## config.mk

```make
export PLATFORM = ihp-sg13g2
export DESIGN_NAME = shift_ctrl
export DESIGN_NICKNAME = d
export VERILOG_FILES = /design/src/rtl/shift_ctrl_pkg.sv /design/src/rtl/shift_ctrl_op_decode.sv /design/src/rtl/shift_ctrl.sv
export SDC_FILE = /design/constraint.sdc
export NUM_CORES = 1
export LEC_CHECK = 0
export ABC_AREA = 0
export BUFFER_PORTS_ARGS = -buffer_cell sg13g2_buf_2
export CELL_PAD_IN_SITES_DETAIL_PLACEMENT = 1
export CELL_PAD_IN_SITES_GLOBAL_PLACEMENT = 1
export CORE_AREA = 20 20 83 86
export DETAILED_ROUTE_END_ITERATION = 12
export DIE_AREA = 0 0 103 106
export PLACE_DENSITY_LB_ADDON = 0.1
export REMOVE_ABC_BUFFERS = 1
export SETUP_SLACK_MARGIN = 0.02
export SLEW_MARGIN = 10
export SYNTH_ARGS = -nofsm -noshare
export SYNTH_HDL_FRONTEND = slang
export SYNTH_SLANG_ARGS = --single-unit
```

## constraint.sdc

```tcl
create_clock -name clk -period 0.9 [get_ports clk]
set_input_delay 0.09 -clock clk [delete_from_list [all_inputs] [get_ports clk]]
set_output_delay 0.09 -clock clk [all_outputs]
set_load 0.005 [all_outputs]
```

## src/rtl/shift_ctrl_pkg.sv

```systemverilog
// Shared encodings for the shift-datapath sequencer: op codes, mux selects,
// shift-register function codes and FSM states.
package shift_ctrl_pkg;

  localparam int SEL_W = 3;
  localparam int FN_W  = 3;
  localparam int OP_W  = 3;

  typedef enum logic [OP_W-1:0] {
    OP_SLL  = 3'b000,
    OP_SRL  = 3'b001,
    OP_SRA  = 3'b010,
    OP_SLLV = 3'b011,
    OP_SRLV = 3'b100,
    OP_SRAV = 3'b101,
    OP_LUI  = 3'b110,
    OP_ILL  = 3'b111
  } op_e;

  localparam logic [SEL_W-1:0] AMT_SHAMT = 3'b000;
  localparam logic [SEL_W-1:0] AMT_K16   = 3'b001;
  localparam logic [SEL_W-1:0] AMT_RS    = 3'b010;

  localparam logic [FN_W-1:0] FN_HOLD = 3'b000;
  localparam logic [FN_W-1:0] FN_LOAD = 3'b001;
  localparam logic [FN_W-1:0] FN_LEFT = 3'b010;
  localparam logic [FN_W-1:0] FN_RLOG = 3'b011;
  localparam logic [FN_W-1:0] FN_RARI = 3'b100;

  typedef enum logic [1:0] {
    ST_IDLE  = 2'b00,
    ST_LOAD  = 2'b01,
    ST_SHIFT = 2'b10,
    ST_WB    = 2'b11
  } state_e;

endpackage

```

## src/rtl/shift_ctrl_op_decode.sv

```systemverilog
// Pure decode of a shift op into amount-mux select, load-data source and
// shift direction/function; also usable standalone for disassembly.
module shift_op_decode
  import shift_ctrl_pkg::*;
(
  input  logic [OP_W-1:0]  op,
  output logic [SEL_W-1:0] amt_sel,
  output logic             data_src,
  output logic [FN_W-1:0]  dir_fn
);

  always_comb begin
    amt_sel  = AMT_SHAMT;
    data_src = 1'b0;
    dir_fn   = FN_HOLD;
    case (op)
      OP_SLL:  begin amt_sel = AMT_SHAMT; dir_fn = FN_LEFT; end
      OP_SRL:  begin amt_sel = AMT_SHAMT; dir_fn = FN_RLOG; end
      OP_SRA:  begin amt_sel = AMT_SHAMT; dir_fn = FN_RARI; end
      OP_SLLV: begin amt_sel = AMT_RS;    dir_fn = FN_LEFT; end
      OP_SRLV: begin amt_sel = AMT_RS;    dir_fn = FN_RLOG; end
      OP_SRAV: begin amt_sel = AMT_RS;    dir_fn = FN_RARI; end
      // LUI is a left shift by 16 of the immediate
      OP_LUI:  begin amt_sel = AMT_K16; data_src = 1'b1; dir_fn = FN_LEFT; end
      default: begin amt_sel = AMT_SHAMT; data_src = 1'b0; dir_fn = FN_HOLD; end
    endcase
  end

endmodule

```

## src/rtl/shift_ctrl.sv

```systemverilog
// Fixed-latency sequencer for the shift datapath: LOAD -> SHIFT -> WB,
// with every output held in a flop so nothing combinational reaches the pins.
module shift_ctrl
  import shift_ctrl_pkg::*;
(
  input  logic             clk,
  input  logic             reset,
  input  logic             start,
  input  logic [OP_W-1:0]  op,
  output logic [SEL_W-1:0] amt_sel,
  output logic             data_src,
  output logic [FN_W-1:0]  shift_fn,
  output logic             wr_en,
  output logic             busy,
  output logic             done,
  output logic             err
);

  state_e           state_q, state_d;
  logic [OP_W-1:0]  op_q, op_d;
  logic [SEL_W-1:0] amt_sel_q, amt_sel_d;
  logic             data_src_q, data_src_d;
  logic [FN_W-1:0]  shift_fn_q, shift_fn_d;
  logic             wr_en_q, wr_en_d;
  logic             busy_q, busy_d;
  logic             done_q, done_d;
  logic             err_q, err_d;

  logic [SEL_W-1:0] dec_amt_sel;
  logic             dec_data_src;
  logic [FN_W-1:0]  dec_dir_fn;

  // Decode the op that will be latched after this edge, so the output
  // flops already carry the right values in the first cycle of LOAD.
  shift_op_decode u_decode (
    .op       (op_d),
    .amt_sel  (dec_amt_sel),
    .data_src (dec_data_src),
    .dir_fn   (dec_dir_fn)
  );

  always_comb begin
    state_d = state_q;
    op_d    = op_q;
    err_d   = 1'b0;
    case (state_q)
      ST_IDLE: begin
        if (start) begin
          if (op == OP_ILL) begin
            err_d = 1'b1;
          end else begin
            op_d    = op;
            state_d = ST_LOAD;
          end
        end
      end
      ST_LOAD:  state_d = ST_SHIFT;
      ST_SHIFT: state_d = ST_WB;
      ST_WB:    state_d = ST_IDLE;
      default:  state_d = ST_IDLE;
    endcase

    amt_sel_d  = AMT_SHAMT;
    data_src_d = 1'b0;
    shift_fn_d = FN_HOLD;
    wr_en_d    = 1'b0;
    done_d     = 1'b0;
    busy_d     = (state_d != ST_IDLE);
    case (state_d)
      ST_LOAD: begin
        amt_sel_d  = dec_amt_sel;
        data_src_d = dec_data_src;
        shift_fn_d = FN_LOAD;
      end
      ST_SHIFT: begin
        amt_sel_d  = dec_amt_sel;
        data_src_d = dec_data_src;
        shift_fn_d = dec_dir_fn;
      end
      ST_WB: begin
        amt_sel_d  = dec_amt_sel;
        data_src_d = dec_data_src;
        wr_en_d    = 1'b1;
        done_d     = 1'b1;
      end
      default: begin
        amt_sel_d  = AMT_SHAMT;
        data_src_d = 1'b0;
        shift_fn_d = FN_HOLD;
      end
    endcase
  end

  always_ff @(posedge clk or posedge reset) begin
    if (reset) begin
      state_q    <= ST_IDLE;
      op_q       <= '0;
      amt_sel_q  <= AMT_SHAMT;
      data_src_q <= 1'b0;
      shift_fn_q <= FN_HOLD;
      wr_en_q    <= 1'b0;
      busy_q     <= 1'b0;
      done_q     <= 1'b0;
      err_q      <= 1'b0;
    end else begin
      state_q    <= state_d;
      op_q       <= op_d;
      amt_sel_q  <= amt_sel_d;
      data_src_q <= data_src_d;
      shift_fn_q <= shift_fn_d;
      wr_en_q    <= wr_en_d;
      busy_q     <= busy_d;
      done_q     <= done_d;
      err_q      <= err_d;
    end
  end

  assign amt_sel  = amt_sel_q;
  assign data_src = data_src_q;
  assign shift_fn = shift_fn_q;
  assign wr_en    = wr_en_q;
  assign busy     = busy_q;
  assign done     = done_q;
  assign err      = err_q;

endmodule

```

; ---- Yosys cells after proc, flatten, opt, wreduce, memory -nomap -nowiden
; Index checks and enable logic that the tools add are counted.
[op_classes]
reduce_logical = 8
n_eq_ne = 13
mux = 16
[ops]
columns = cell, count
row1 = equality test 3 bit (second input constant), 4
row2 = two-way mux 3 bit, 4
row3 = case mux 3 bit (3 select lines), 1
row4 = OR reduction 3 bit, 3
row5 = equality test 2 bit (second input constant), 4
row6 = case mux 2 bit (4 select lines), 1
row7 = equality test 3 x 2 -> 1 bit (second input constant), 2
row8 = two-way mux 1 bit, 6
row9 = case mux 3 bit (2 select lines), 1
row10 = equality test 2 x 1 -> 1 bit (second input constant), 2
row11 = two-way mux 2 bit, 2
row12 = case mux 2 bit (2 select lines), 1
row13 = OR reduction 2 bit, 2
row14 = equality test 3 x 1 -> 1 bit (second input constant), 1
row15 = zero test 3 bit, 1
row16 = zero test 2 bit, 1
row17 = nonzero test 2 bit, 1
[totals]
word_cells = 45
inputBits = 6
regBits = 15

; ---- Depth between registers and ports, before layout
; Gate-level depths: netlist of run 1.
[depth]
ltp_word = 8
mapped_depth = 5
ltp_nobuf = 5

; ---- By module
; From an unflattened synthesis of run 1, not the netlist that was laid out.
[unflattened]
hier_cells = 65
area_unflattened_um2 = 1199.2
[modules_own_cells]
columns = mod, cells_each, seq_area_each_um2, area_each_um2, n_inst
row1 = shift_ctrl, 51, 734.8, 1061.3, 1
row2 = shift_op_decode, 14, 0.0, 137.9, 1

; ---- Worst setup path after synthesis of run 1
; Ideal clock, no wire load.
[synth_timing]
path_type = flip-flop to flip-flop
start = register state_q[0]
end = register shift_fn_q[0] (netlist: shift_fn[0])
setup_slack_ps = 10
arrival_time_ps = 763
t_required_ps = 772
stages_incl_launch_ff = 6
path_cell_list = dfrbpq_1 nand2b_2 nor3_2 o21ai_1 xnor2_1 o21ai_1
[synth_via]
elab_chain_cells = 6
word_cells_on_any_way = 22
cone_classes = eq/ne (11) / mux (6) / reduce/logical (5)
[synth_lines]
columns = item, line_no
row1 = from (decl), shift_ctrl.sv:19  ; state_e state_q, state_d;
row2 = from (signal assigned), shift_ctrl.sv:106  ; state_q <= state_d;
row3 = zero test 2 bit, shift_ctrl.sv:46  ; case (state_q)
row4 = two-way mux 3 bit, shift_ctrl.sv:46
row5 = "equality test 3 x 2 -> 1 bit, or another cell as far along", shift_ctrl_op_decode.sv:16  ; case (op)
row6 = OR reduction 3 bit (no source line) or OR reduction 2 bit (tied branches), -
row7 = case mux 3 bit (3 select lines), shift_ctrl_op_decode.sv:16
row8 = case mux 3 bit (2 select lines) *, shift_ctrl.sv:69  ; case (state_d)
row9 = named net shift_fn_d[0], shift_ctrl.sv:23  ; logic [FN_W-1:0] shift_fn_q, shift_fn_d;
row10 = to (signal assigned), shift_ctrl.sv:110  ; shift_fn_q <= shift_fn_d;
row11 = to (decl), shift_ctrl.sv:23
; Mark *: on every way through the listed nets, which the timed path passes. The rest lies on a longest branch.

; ---- Worst setup path in the final report of run 1
; Same ends and word-level chain as after synthesis.

==> metrics.txt, run 1 <==
status=complete, but fails checks; failing checks=negative setup slack; CTS tree=built; final hold viol count=0; WL Metal2=approximately 1200 µm; top cells by area, synth=dfrbpq_1, nand2b_1, o21ai_1, or3_1, and2_1; number of global-route vias before repair=about 550; # H-tree levels=1; chip width=103 µm; worst skew pair latency=170 ps; Metal3 GRT Util=4.345%; Fmax=0.9764 GHz; first-pass GRT wire length=3384 µm; post-layout min period=1024 ps; total I/O pin count=17; Post-Synthesis Cell Area=between 1000 and 1500 µm²; Core Footprint=3774 µm²; Total Power=2.193 mW; Metal2 Resource Use GR=under 10%; Bufs on Longest Clock Path=2; Worst-Margin Slew=approximately 310 ps; CP Launch Type=flip-flop; Post-Synthesis Cells=63; routed vias=about 490; root buffer cell=buf_2; Critical Path RT=around 960 ps; Finished Core Util=37.88%; clock slew at reported path FFs=around 80 ps; Hold-fix buffers, CTS=0; GR peak layer=Metal2; final net count=between 100 and 150; critical-path cell list=nand2b_2, or3_1, o21ai_1, xnor2_1, o21ai_1; Avg Synthesized Cell Area=17.60 µm²; area leader, netlist=dfrbpq_1; Worst Path Max Fanout=8; Min-Delay Path Depth=3; Post-Route WL=2070 µm; WL per Instance=22.02 µm; largest stage delay on the critical path=190 ps; share of cells above drive strength 1=a little under two fifths; number of diodes=0; # Taps=0; Lkg Pwr=144.1 nW; largest net degree at the start of global routing=9; # clock sinks=13; remaining antenna violation count=0; CP max-delay cell=dfrbpq_1; dpl hpwl=1606 µm; pwr/cell area=1534 nW/µm²; initial core utilization=29.37%; Metal4 Use GR=0%; initial antenna violation count=0; Die Height=106 µm; row count=16; WL Metal3=about 890 µm; RSZ-0062 raised after global routing=yes; GPL Wtd Cong=0.4875; Pre-antenna DRT Iters=2; CP Capture Type=flip-flop; crit path DAT=1080 ps; sequential area share after synthesis=57.45%; Via density=5.202; CTS Buf Count=3; Slew Viols, Final=0; synthesis warning total=1; most used cell, CP=o21ai_1; Worst Path Buf+Inv=0; Congestion Overflow GR=0; Distinct cells, synth=21; final setup vio count=7; area delta synth->final=28.97%; worst min path class=in -> reg; Worst path depth=5; maximum vdd drop=6.853 mV; DRT iter0 DRCs=27; CP Class=reg -> reg; Metal4 wire len=0 µm; IO Port Bufs=15; DRC errors left=0; Slew headroom=87.72%; setup slack after layout=-124.2 ps; worst r2r path cells=5; pins over their fanout limit=0; Seq cells post-synth=13; CP top delay family=simple AND/OR/NAND/NOR gates; die area=10920 µm²; fin crit share=113.8%; GRT Total Usage=under 10%; top-area cell type share of the netlist area=between 50% and 60%; Max Clock Skew=6.993 ps; max cap viols=0
routing by layer:
layer | vias up | share of wire [%]
Metal3 | 0 | 43
Metal1 | 272 | -
Metal4 | 0 | 0
Metal5 | - | 0
Metal2 | 217 | 57
where the power goes:
part | switching, mW | internal [mW]
logic | 0.419 | 0.422
registers | 0.0586 | 1.11
clock network | 0.116 | 0.0704
kinds of logic after synthesis:
kind of cell,synth area share (%)
compound gates,7.525
flops,57.45
buf+inv,6.383
xor+xnor,1.309
other cells,0.6547
simple gates,26.68
worst paths after layout:
check,from,endpoint,slack [ps]
setup / recovery,state_q[0],shift_fn[0],-120
hold / removal,op[1],err,170
setup reg to reg,state_q[0],shift_fn[0],-120
hold reg to reg,state_q[1],state_q[1],390
max in group asynchronous,reset,done,530
min in group asynchronous,reset,data_src,240
synthesized netlist by cell type, drive strengths merged:
library cell  number
dfrbpq            13
inv                7
nand2b             7
nand2              5
o21ai              5
and2               4
buf                4
nor3               4
a21oi              3
or3                3
nor2               2
a22oi              1
and3               1
nor4               1
or4                1
tielo              1
xnor2              1
flip-flops by register name, indices dropped and copies added (netlist names):
signal	flops
amt_sel	1
busy	1
data_src	1
done	1
err	1
op_q	3
shift_fn	3
state_q	2
placed cells by master, fill, tap and decap left out:
| cell type | instances |
|---|---|
| nand2b_1 | 6 |
| buf_8 | 2 |
| nor3_1 | 1 |
| a21oi_2 | 2 |
| inv_2 | 2 |
| a21oi_1 | 1 |
| o21ai_1 | 5 |
| or3_1 | 3 |
| and3_1 | 1 |
| a22oi_1 | 1 |
| nor2_1 | 1 |
| nand2b_2 | 1 |
| nor2_2 | 1 |
| nand2_2 | 2 |
| buf_2 | 20 |
| tielo | 1 |
| nand2_1 | 3 |
| inv_1 | 6 |
| buf_1 | 12 |
| xnor2_1 | 1 |
| dfrbpq_1 | 13 |
| nor3_2 | 3 |
| nor4_2 | 1 |
| and2_1 | 4 |
| or4_2 | 1 |
tightest hold or removal path: cells and delay by family:
| family | cells | cell delay, ps |
|---|---|---|
| buffers and inverters | 2 | 160 |
| AND/OR/NAND/NOR | 1 | 70 |
cell type report:
| type | instances | area, µm² |
|---|---|---|
| inverter | 7 | 41.73 |
| timing repair buffer | 31 | 288.5 |
| multi-input combinational | 38 | 422.8 |
| sequential | 13 | 636.9 |
| clock inverter | 1 | 5.443 |
| clock buffer | 3 | 27.22 |
| fill | 278 | 2344 |
| tie | 1 | 7.258 |
metrics by stage:
stage | setup TNS (ps) | setup WS (ps) | area, µm² | hold slack, ps | std cells
2_1_floorplan | 0 | 9.736 | 1078 | 180.5 | 59
3_3_place_gp | -479.5 | -151.3 | 1334 | 313.3 | 86
3_5_place_dp | -519.8 | -151.5 | 1334 | 312.5 | 86
4_1_cts | -664.5 | -134.7 | 1412 | 152.8 | 94
5_1_grt | -1346 | -220.6 | 1430 | 166.9 | 94
6_report | -620.7 | -124.2 | 1430 | 166.3 | 94
what timing repair did:
item	4_1_cts	5_1_grt
setup endpoints to repair	8	11
resized for setup	3	6
cloned	0	0
setup buffers	5	1
pin swaps	7	7
(Power assumes the default switching activity.)
==> run 2: changes to the inputs <==
- ABC_AREA: 0 -> 1
==> run 2 against run 1 <==
The flow still finishes with violations (negative setup slack). Global-route usage hardly changed. Synthesized area decreased by 3.9%. Combinational power down 15%. Register-to-register slack improved by 98 ps. Clock-buffer cell count unchanged. Critical path type unchanged. Clock skew down 1.8 ps. Largest cell class unchanged. Worst setup slack better by 98 ps. Fmax up 11%.
==> metrics.txt, run 2 <==
status=complete, but fails checks; failing checks=negative setup slack; Distinct cells, synth=14 (-33%); Max Clock Skew=5.191 ps (-1.802 ps); Metal4 wire len=1 µm (+1 µm); remaining antenna violation count=0 (unchanged); maximum vdd drop=7.963 mV (+16%); Hold-fix buffers, CTS=0 (unchanged); most used cell, CP=nand2_1; critical-path cell list=nor3_2, nand2_2, a21oi_2, nand2_1, nand3_1, nand2_1; RSZ-0062 raised after global routing=yes; critical path startpoint=state_q[1]; cell with the most instances after synthesis=nand2_1; Seq pwr share=56.0% (+2.9 points); worst r2r path cells=6 (+1); CP Launch Type=flip-flop; post-layout min period=926.0 ps (-98.20 ps); Pre-antenna DRT Iters=2 (unchanged); Worst Path Max Fanout=5 (-3); Avg Synthesized Cell Area=16.14 µm² (-8.3%); CP max-delay cell=dfrbpq_2; RR Endpoint=shift_fn[0]; Setup crit end=shift_fn[0]; top sig layer=Metal4; Core Footprint=3774 µm² (unchanged); Switching Fraction=27.96% (+0.91 points); Via density=5.010 (-3.7%); clock slew at reported path FFs=80 ps (about the same); Slew Viols, Final=0 (unchanged); initial core utilization=28.22% (-1.2 points); root buffer cell=buf_2; crit path DAT=990 ps (-90 ps); pins over their fanout limit=0 (unchanged); DRT iter0 DRCs=43 (+59%); hold_ws=108.9 ps (-57.43 ps); Top FF cell, synth=dfrbpq_1; routed vias=511 (+4.5%); final net count=109 (+7.9%); share of cells above drive strength 1=33.33% (-3.9 points); NetSw=579.7 µW (-2.3%); synthesis warning total=1 (unchanged); layout filler cell count=292 (+5.0%); die area=10920 µm² (unchanged); reg2reg start=state_q[1]; WL per Instance=21.16 µm (-3.9%); WL Metal2=1314 µm (+11%); chip width=103 µm (unchanged); first-pass GRT wire length=3470 µm (+2.5%); IO Port Bufs=15 (unchanged); largest stage delay on the critical path=220 ps (+30 ps); GRT Total Usage=2.938% (-0.039 points); Post-Place Setup Slack=-48.46 ps (+103.1 ps); CTS tree=built; number of diodes=0 (unchanged); CP Capture Type=flip-flop; Seq cells post-synth=13 (unchanged); top-area cell type share of the netlist area=59.80% (+2.3 points); CP Class=reg -> reg; Congestion Overflow GR=0 (unchanged); Critical Path RT=970 ps (about the same); commonest non-fill, non-tap cell in the layout=buf_1; clock share of power=9.4% (+0.9 points); row count=16 (unchanged); initial antenna violation count=0 (unchanged); final setup vio count=4 (-3); DRC errors left=0 (unchanged); Lkg Pwr=142.4 nW (-1.2%); WL Metal3=842 µm (-5.0%); # clock sinks=13 (unchanged); area leader, netlist=dfrbpq_1; Post-Synthesis Cell Area=1065 µm² (-3.9%); Gate power share=34.6% (-3.7 points); top cells by area, synth=dfrbpq_1, nand2_1, nor2_1, nand3_1, a21oi_1; total I/O pin count=17 (unchanged); fin crit share=102.9% (-11 points); sequential area share after synthesis=59.80% (+2.3 points); Bufs on Longest Clock Path=2 (unchanged); largest net degree at the start of global routing=8 (-1); Slew headroom=92.16% (+4.4 points); top cells by count, synth=nand2_1, dfrbpq_1, nor2_1; GPL Wtd Cong=0.4736 (-2.9%); number of global-route vias before repair=559 (+1.5%); Worst-Margin Slew=196.5 ps (-111.4 ps); area delta synth->final=32.03%; Die Height=106 µm (unchanged); pwr/cell area=1475 nW/µm² (-3.9%); final hold viol count=0 (unchanged); Int Pwr=1.494 mW (-6.7%); Fmax=1.080 GHz (+11%); max cap viols=0 (unchanged); setup slack after layout=-25.97 ps (+98.20 ps); Post-Route WL=2158 µm (+4.3%); worst skew pair latency=170 ps (about the same); worst min path class=in -> reg; dpl hpwl=1698 µm (+5.7%); commonest non-fill, non-tap cells in the layout=buf_1, buf_2, nand2_1; Post-Synthesis Cells=66 (+4.8%); r2r setup slk=-30 ps (+100 ps); CTS Buf Count=3 (unchanged); # Taps=0 (unchanged); # H-tree levels=1 (unchanged)
==> run 2: cell count changes in the layout (fill, tap and decap cells not counted), sizes merged, moves of 3 or more <==
cell    delta
and2       -4
nand3      +6
or3        -3
buf        +4
nand2b     -3
nor2       +6
o21ai      -5
nand2     +12
==> run 2: layout make-up <==
type	instances	area [µm²]	share of cell area (%)
flip-flops and latches	13	640.5	45.55
multi-input cells	42	388.3	27.61
repair buffers	35	297.6	21.16
inverters	7	39.92	2.839
clock buffers	3	27.22	1.935
tie cells	1	7.258	0.5161
clock inverters	1	5.443	0.3871
==> run 2: critical path, delay by kind of cell, from the launching register on <==
| kind | cells | cell delay (ps) |
|---|---|---|
| DFF | 1 | 220 |
| AOI/OAI and AO/OA | 1 | 140 |
| and+or+nand+nor | 5 | 460 |
==> run 2: cell families (layout without fill, tap and decap cells) <==
family	Yosys count	count (layout)	synth area share (%)
AO/OA/AOI/OAI	5	5	4.770
buffers and inverters	10	46	5.792
flip-flops	13	13	59.80
other	1	1	0.6814
AND/OR/NAND/NOR	37	37	28.96
==> run 2: worst min path at each step <==
stage | start | cells after the start | end | slack (ps)
5_1_grt | start | 3 | err | 100
2_1_floorplan | start | 2 | err | 200
3_3_place_gp | state_q[1] | 2 | done | 310
3_5_place_dp | err | 1 | err | 310
4_1_cts | start | 3 | err | 110
6_report | start | 3 | err | 110
==> run 2: through the flow <==
stage               power (mW)  cell area, µm²  setup TNS (ps)  util [%]  std cells
floorplan                1.512            1043               0         -         63
global placement         1.829            1305          -215.0     34.57         93
detailed placement       1.830            1305          -177.3     34.57         93
CTS                      2.051            1363          -130.7     36.11         98
global route             2.230            1406          -532.1     37.26        102
finish                   2.073            1406          -62.99     37.26        102
==> run 2: what timing repair did <==
action	CTS	global route
endpoints found under the setup margin	5	8
gates resized for setup	6	3
setup buffers	1	6
pin swaps	4	5
==> run 2: per-layer routing <==
metal   track usage, %  vias up
Metal1               -      283
Metal2           8.000      226
Metal5               0        -
Metal4               0        0
Metal3           4.312        2
==> run 2: power by group through the flow <==
stage | registers, mW | clock network [mW] | logic, mW
4_1_cts | 1.16 | 0.206 | 0.682
2_1_floorplan | 1.17 | 0 | 0.343
3_3_place_gp | 1.16 | 0 | 0.666
5_1_grt | 1.17 | 0.231 | 0.828
6_report | 1.16 | 0.194 | 0.718
3_5_place_dp | 1.17 | 0 | 0.659
==> run 3: changes to the inputs <==
- BUFFER_PORTS_ARGS: -buffer_cell sg13g2_buf_2 -> -buffer_cell sg13g2_buf_1
- CELL_PAD_IN_SITES_DETAIL_PLACEMENT: 1 -> 0
==> run 3 against run 2 <==
The flow still finishes with violations (negative setup slack). Non-clock buffer count shrank 2. Sequential cell count is the same. Critical path type unchanged. First-iteration DRC count shrank 63%. Cell area shrank 3.0%. Register-to-register slack is essentially flat. Power shrank 3.8%. Sequential power is essentially flat. Critical endpoint is now amt_sel[1]. Die area is the same. Largest cell class unchanged. Via count shrank 6.7%.
==> metrics.txt, run 3 (synthesized netlist as in run 2, its figures left out) <==
pins over their fanout limit=0 (unchanged); NetSw=547.7 µW (-5.5%); Metal4 wire len=26 µm (+2500%); Gate power share=32.3% (-2.3 points); worst skew pair latency=180 ps (about the same); fin crit share=103.0% (+0.12 points); remaining antenna violation count=0 (unchanged); worst min path class=in -> reg; worst r2r path cells=7 (+1); Post-Place Setup Slack=-36.60 ps (+11.86 ps); status=complete, but fails checks; Lkg Pwr=153.3 nW (+7.7%); Bufs on Longest Clock Path=2 (unchanged); Pre-antenna DRT Iters=4 (+2); RR Endpoint=amt_sel[1]; area delta synth->final=28.11%; non-filler instance count after layout=100 (-2.0%); share of cells above drive strength 1=20.00% (-13 points); chip width=103 µm (unchanged); Seq pwr share=58.2% (+2.2 points); Worst path depth=7 (+1); GPL Wtd Cong=0.4730 (-0.13%); WL per Instance=19.49 µm (-7.9%); # clock sinks=13 (unchanged); critical path startpoint=state_q[1]; Fmax=1.079 GHz (-0.12%); Int Pwr=1.447 mW (-3.1%); Die Height=106 µm (unchanged); reg2reg start=state_q[1]; WL Metal2=1205 µm (-8.3%); CP max-delay cell=dfrbpq_2; largest net degree at the start of global routing=9 (+1); # H-tree levels=1 (unchanged); crit path DAT=1000 ps (about the same); maximum vdd drop=9.963 mV (+25%); CP Capture Type=flip-flop; total I/O pin count=17 (unchanged); largest stage delay on the critical path=220 ps (about the same); root buffer cell=buf_2; die area=10920 µm² (unchanged); IO Port Bufs=15 (unchanged); Max Clock Skew=5.946 ps (+0.7553 ps); RSZ-0062 raised after global routing=yes; CTS Buf Count=3 (unchanged); Finished Core Util=36.15% (-1.1 points); number of global-route vias before repair=523 (-6.4%); Multi-input gate area=377.4 µm² (-2.8%); Switching Fraction=27.45% (-0.51 points); max cap viols=0 (unchanged); FF/Latch Area=640.5 µm² (unchanged); Worst-Margin Slew=182.4 ps (-14.08 ps); CTS tree=built; Post-Place Cells=93 (unchanged); final net count=107 (-1.8%); clock slew at reported path FFs=80 ps (about the same); CP Launch Type=flip-flop; Worst Path Buf+Inv=1 (+1); Core Footprint=3774 µm² (unchanged); r2r setup slk=-30 ps (about the same); WL Metal3=716 µm (-15%); clock share of power=9.5% (about the same); Congestion Overflow GR=0 (unchanged); Critical Path RT=970 ps (about the same); post-layout min period=927.1 ps (+1.089 ps); DRC errors left=0 (unchanged); CP top delay family=simple AND/OR/NAND/NOR gates; initial antenna violation count=0 (unchanged); CP Class=reg -> reg; row count=16 (unchanged); routed vias=477 (-6.7%); Slew headroom=92.72% (+0.56 points); pwr/cell area=1462 nW/µm² (-0.82%); failing checks=negative setup slack; Post-Route WL=1949 µm (-9.7%); Worst Path Max Fanout=5 (unchanged); first-pass GRT wire length=3283 µm (-5.4%); # Taps=0 (unchanged); commonest non-fill, non-tap cells in the layout=buf_1, nand2_1, dfrbpq_1; Slew Viols, Final=0 (unchanged); setup slack after layout=-27.06 ps (-1.090 ps); critical-path cell list=nor3_2, nand2_2, nand2_2, nand2_2, buf_1, a21oi_1, nor2_1; most used cell, CP=nand2_2; commonest non-fill, non-tap cell in the layout=buf_1; Via density=4.770 (-4.8%); initial core utilization=28.22% (unchanged); final setup vio count=4 (unchanged); final hold viol count=0 (unchanged); number of diodes=0 (unchanged); DRT iter0 DRCs=16 (-63%); GRT Total Usage=2.861% (-0.077 points); dpl hpwl=1566 µm (-7.8%); layout filler cell count=259 (-11%); Setup crit end=amt_sel[1]; Total Power=1.995 mW (-3.8%)
==> run 3: cell types whose count changed in the layout (fill, tap and decap cells not counted), sizes merged <==
cell | before | now
buf | 38 | 36
==> run 3: how the worst min path moves through the flow <==
stage | start | cells after the start | endpoint | slack [ps]
global route | op[2] | 4 | err | 160
detailed placement | err | 1 | err | 310
floorplan | start | 2 | err | 200
global placement | amt_sel[1] | 1 | amt_sel[1] | 310
finish | op[2] | 4 | err | 160
CTS | op[2] | 4 | err | 150
==> run 3: repair_timing <==
| item | 4_1_cts | 5_1_grt |
|---|---|---|
| hold endpoints to repair | 0 | 0 |
| endpoints found under the setup margin | 5 | 6 |
| pin swaps | 7 | 4 |
| resized for setup | 6 | 2 |
| setup buffers | 2 | 3 |
| hold buffers | 0 | 0 |
==> run 3: stage by stage <==
stage	setup TNS (ps)	hold slack (ps)	cell area [µm²]
3_5_place_dp	-97.23	312.2	1286
2_1_floorplan	0	200.1	1043
6_report	-58.98	157.9	1364
3_3_place_gp	-148.9	314.6	1286
5_1_grt	-527.9	161.6	1364
4_1_cts	-76.27	150.6	1352
==> run 3: power by group through the flow <==
stage | clock network (mW) | logic [mW] | registers [mW]
2_1_floorplan | 0 | 0.343 | 1.17
3_3_place_gp | 0 | 0.624 | 1.16
3_5_place_dp | 0 | 0.608 | 1.17
4_1_cts | 0.199 | 0.642 | 1.16
5_1_grt | 0.226 | 0.747 | 1.18
6_report | 0.189 | 0.645 | 1.16
==> run 3: area by class of cell <==
| cell class | count | share of cell area [%] |
|---|---|---|
| Sequential cell | 13 | 46.94 |
| Timing Repair Buffer | 33 | 19.55 |
| Clock inverter | 1 | 0.3989 |
| Inverter | 7 | 2.926 |
| Tie cell | 1 | 0.5319 |
| Multi-Input combinational cell | 42 | 27.66 |
| Clock buffer | 3 | 1.995 |
==> run 3: tightest hold or removal path: stages <==
cell and delay (ps):
buf_1 60, nand3_1 40, buf_4 90, nor2_1 30
==> run 3: layer usage <==
| metal | GRT usage (%) | part of all wire (%) | up-vias |
|---|---|---|---|
| Metal1 | - | - | 281 |
| Metal2 | 8.046 | 62 | 190 |
| Metal3 | 4.016 | 37 | 6 |
| Metal4 | 0 | 1.3 | 0 |
| Metal5 | 0 | 0 | - |
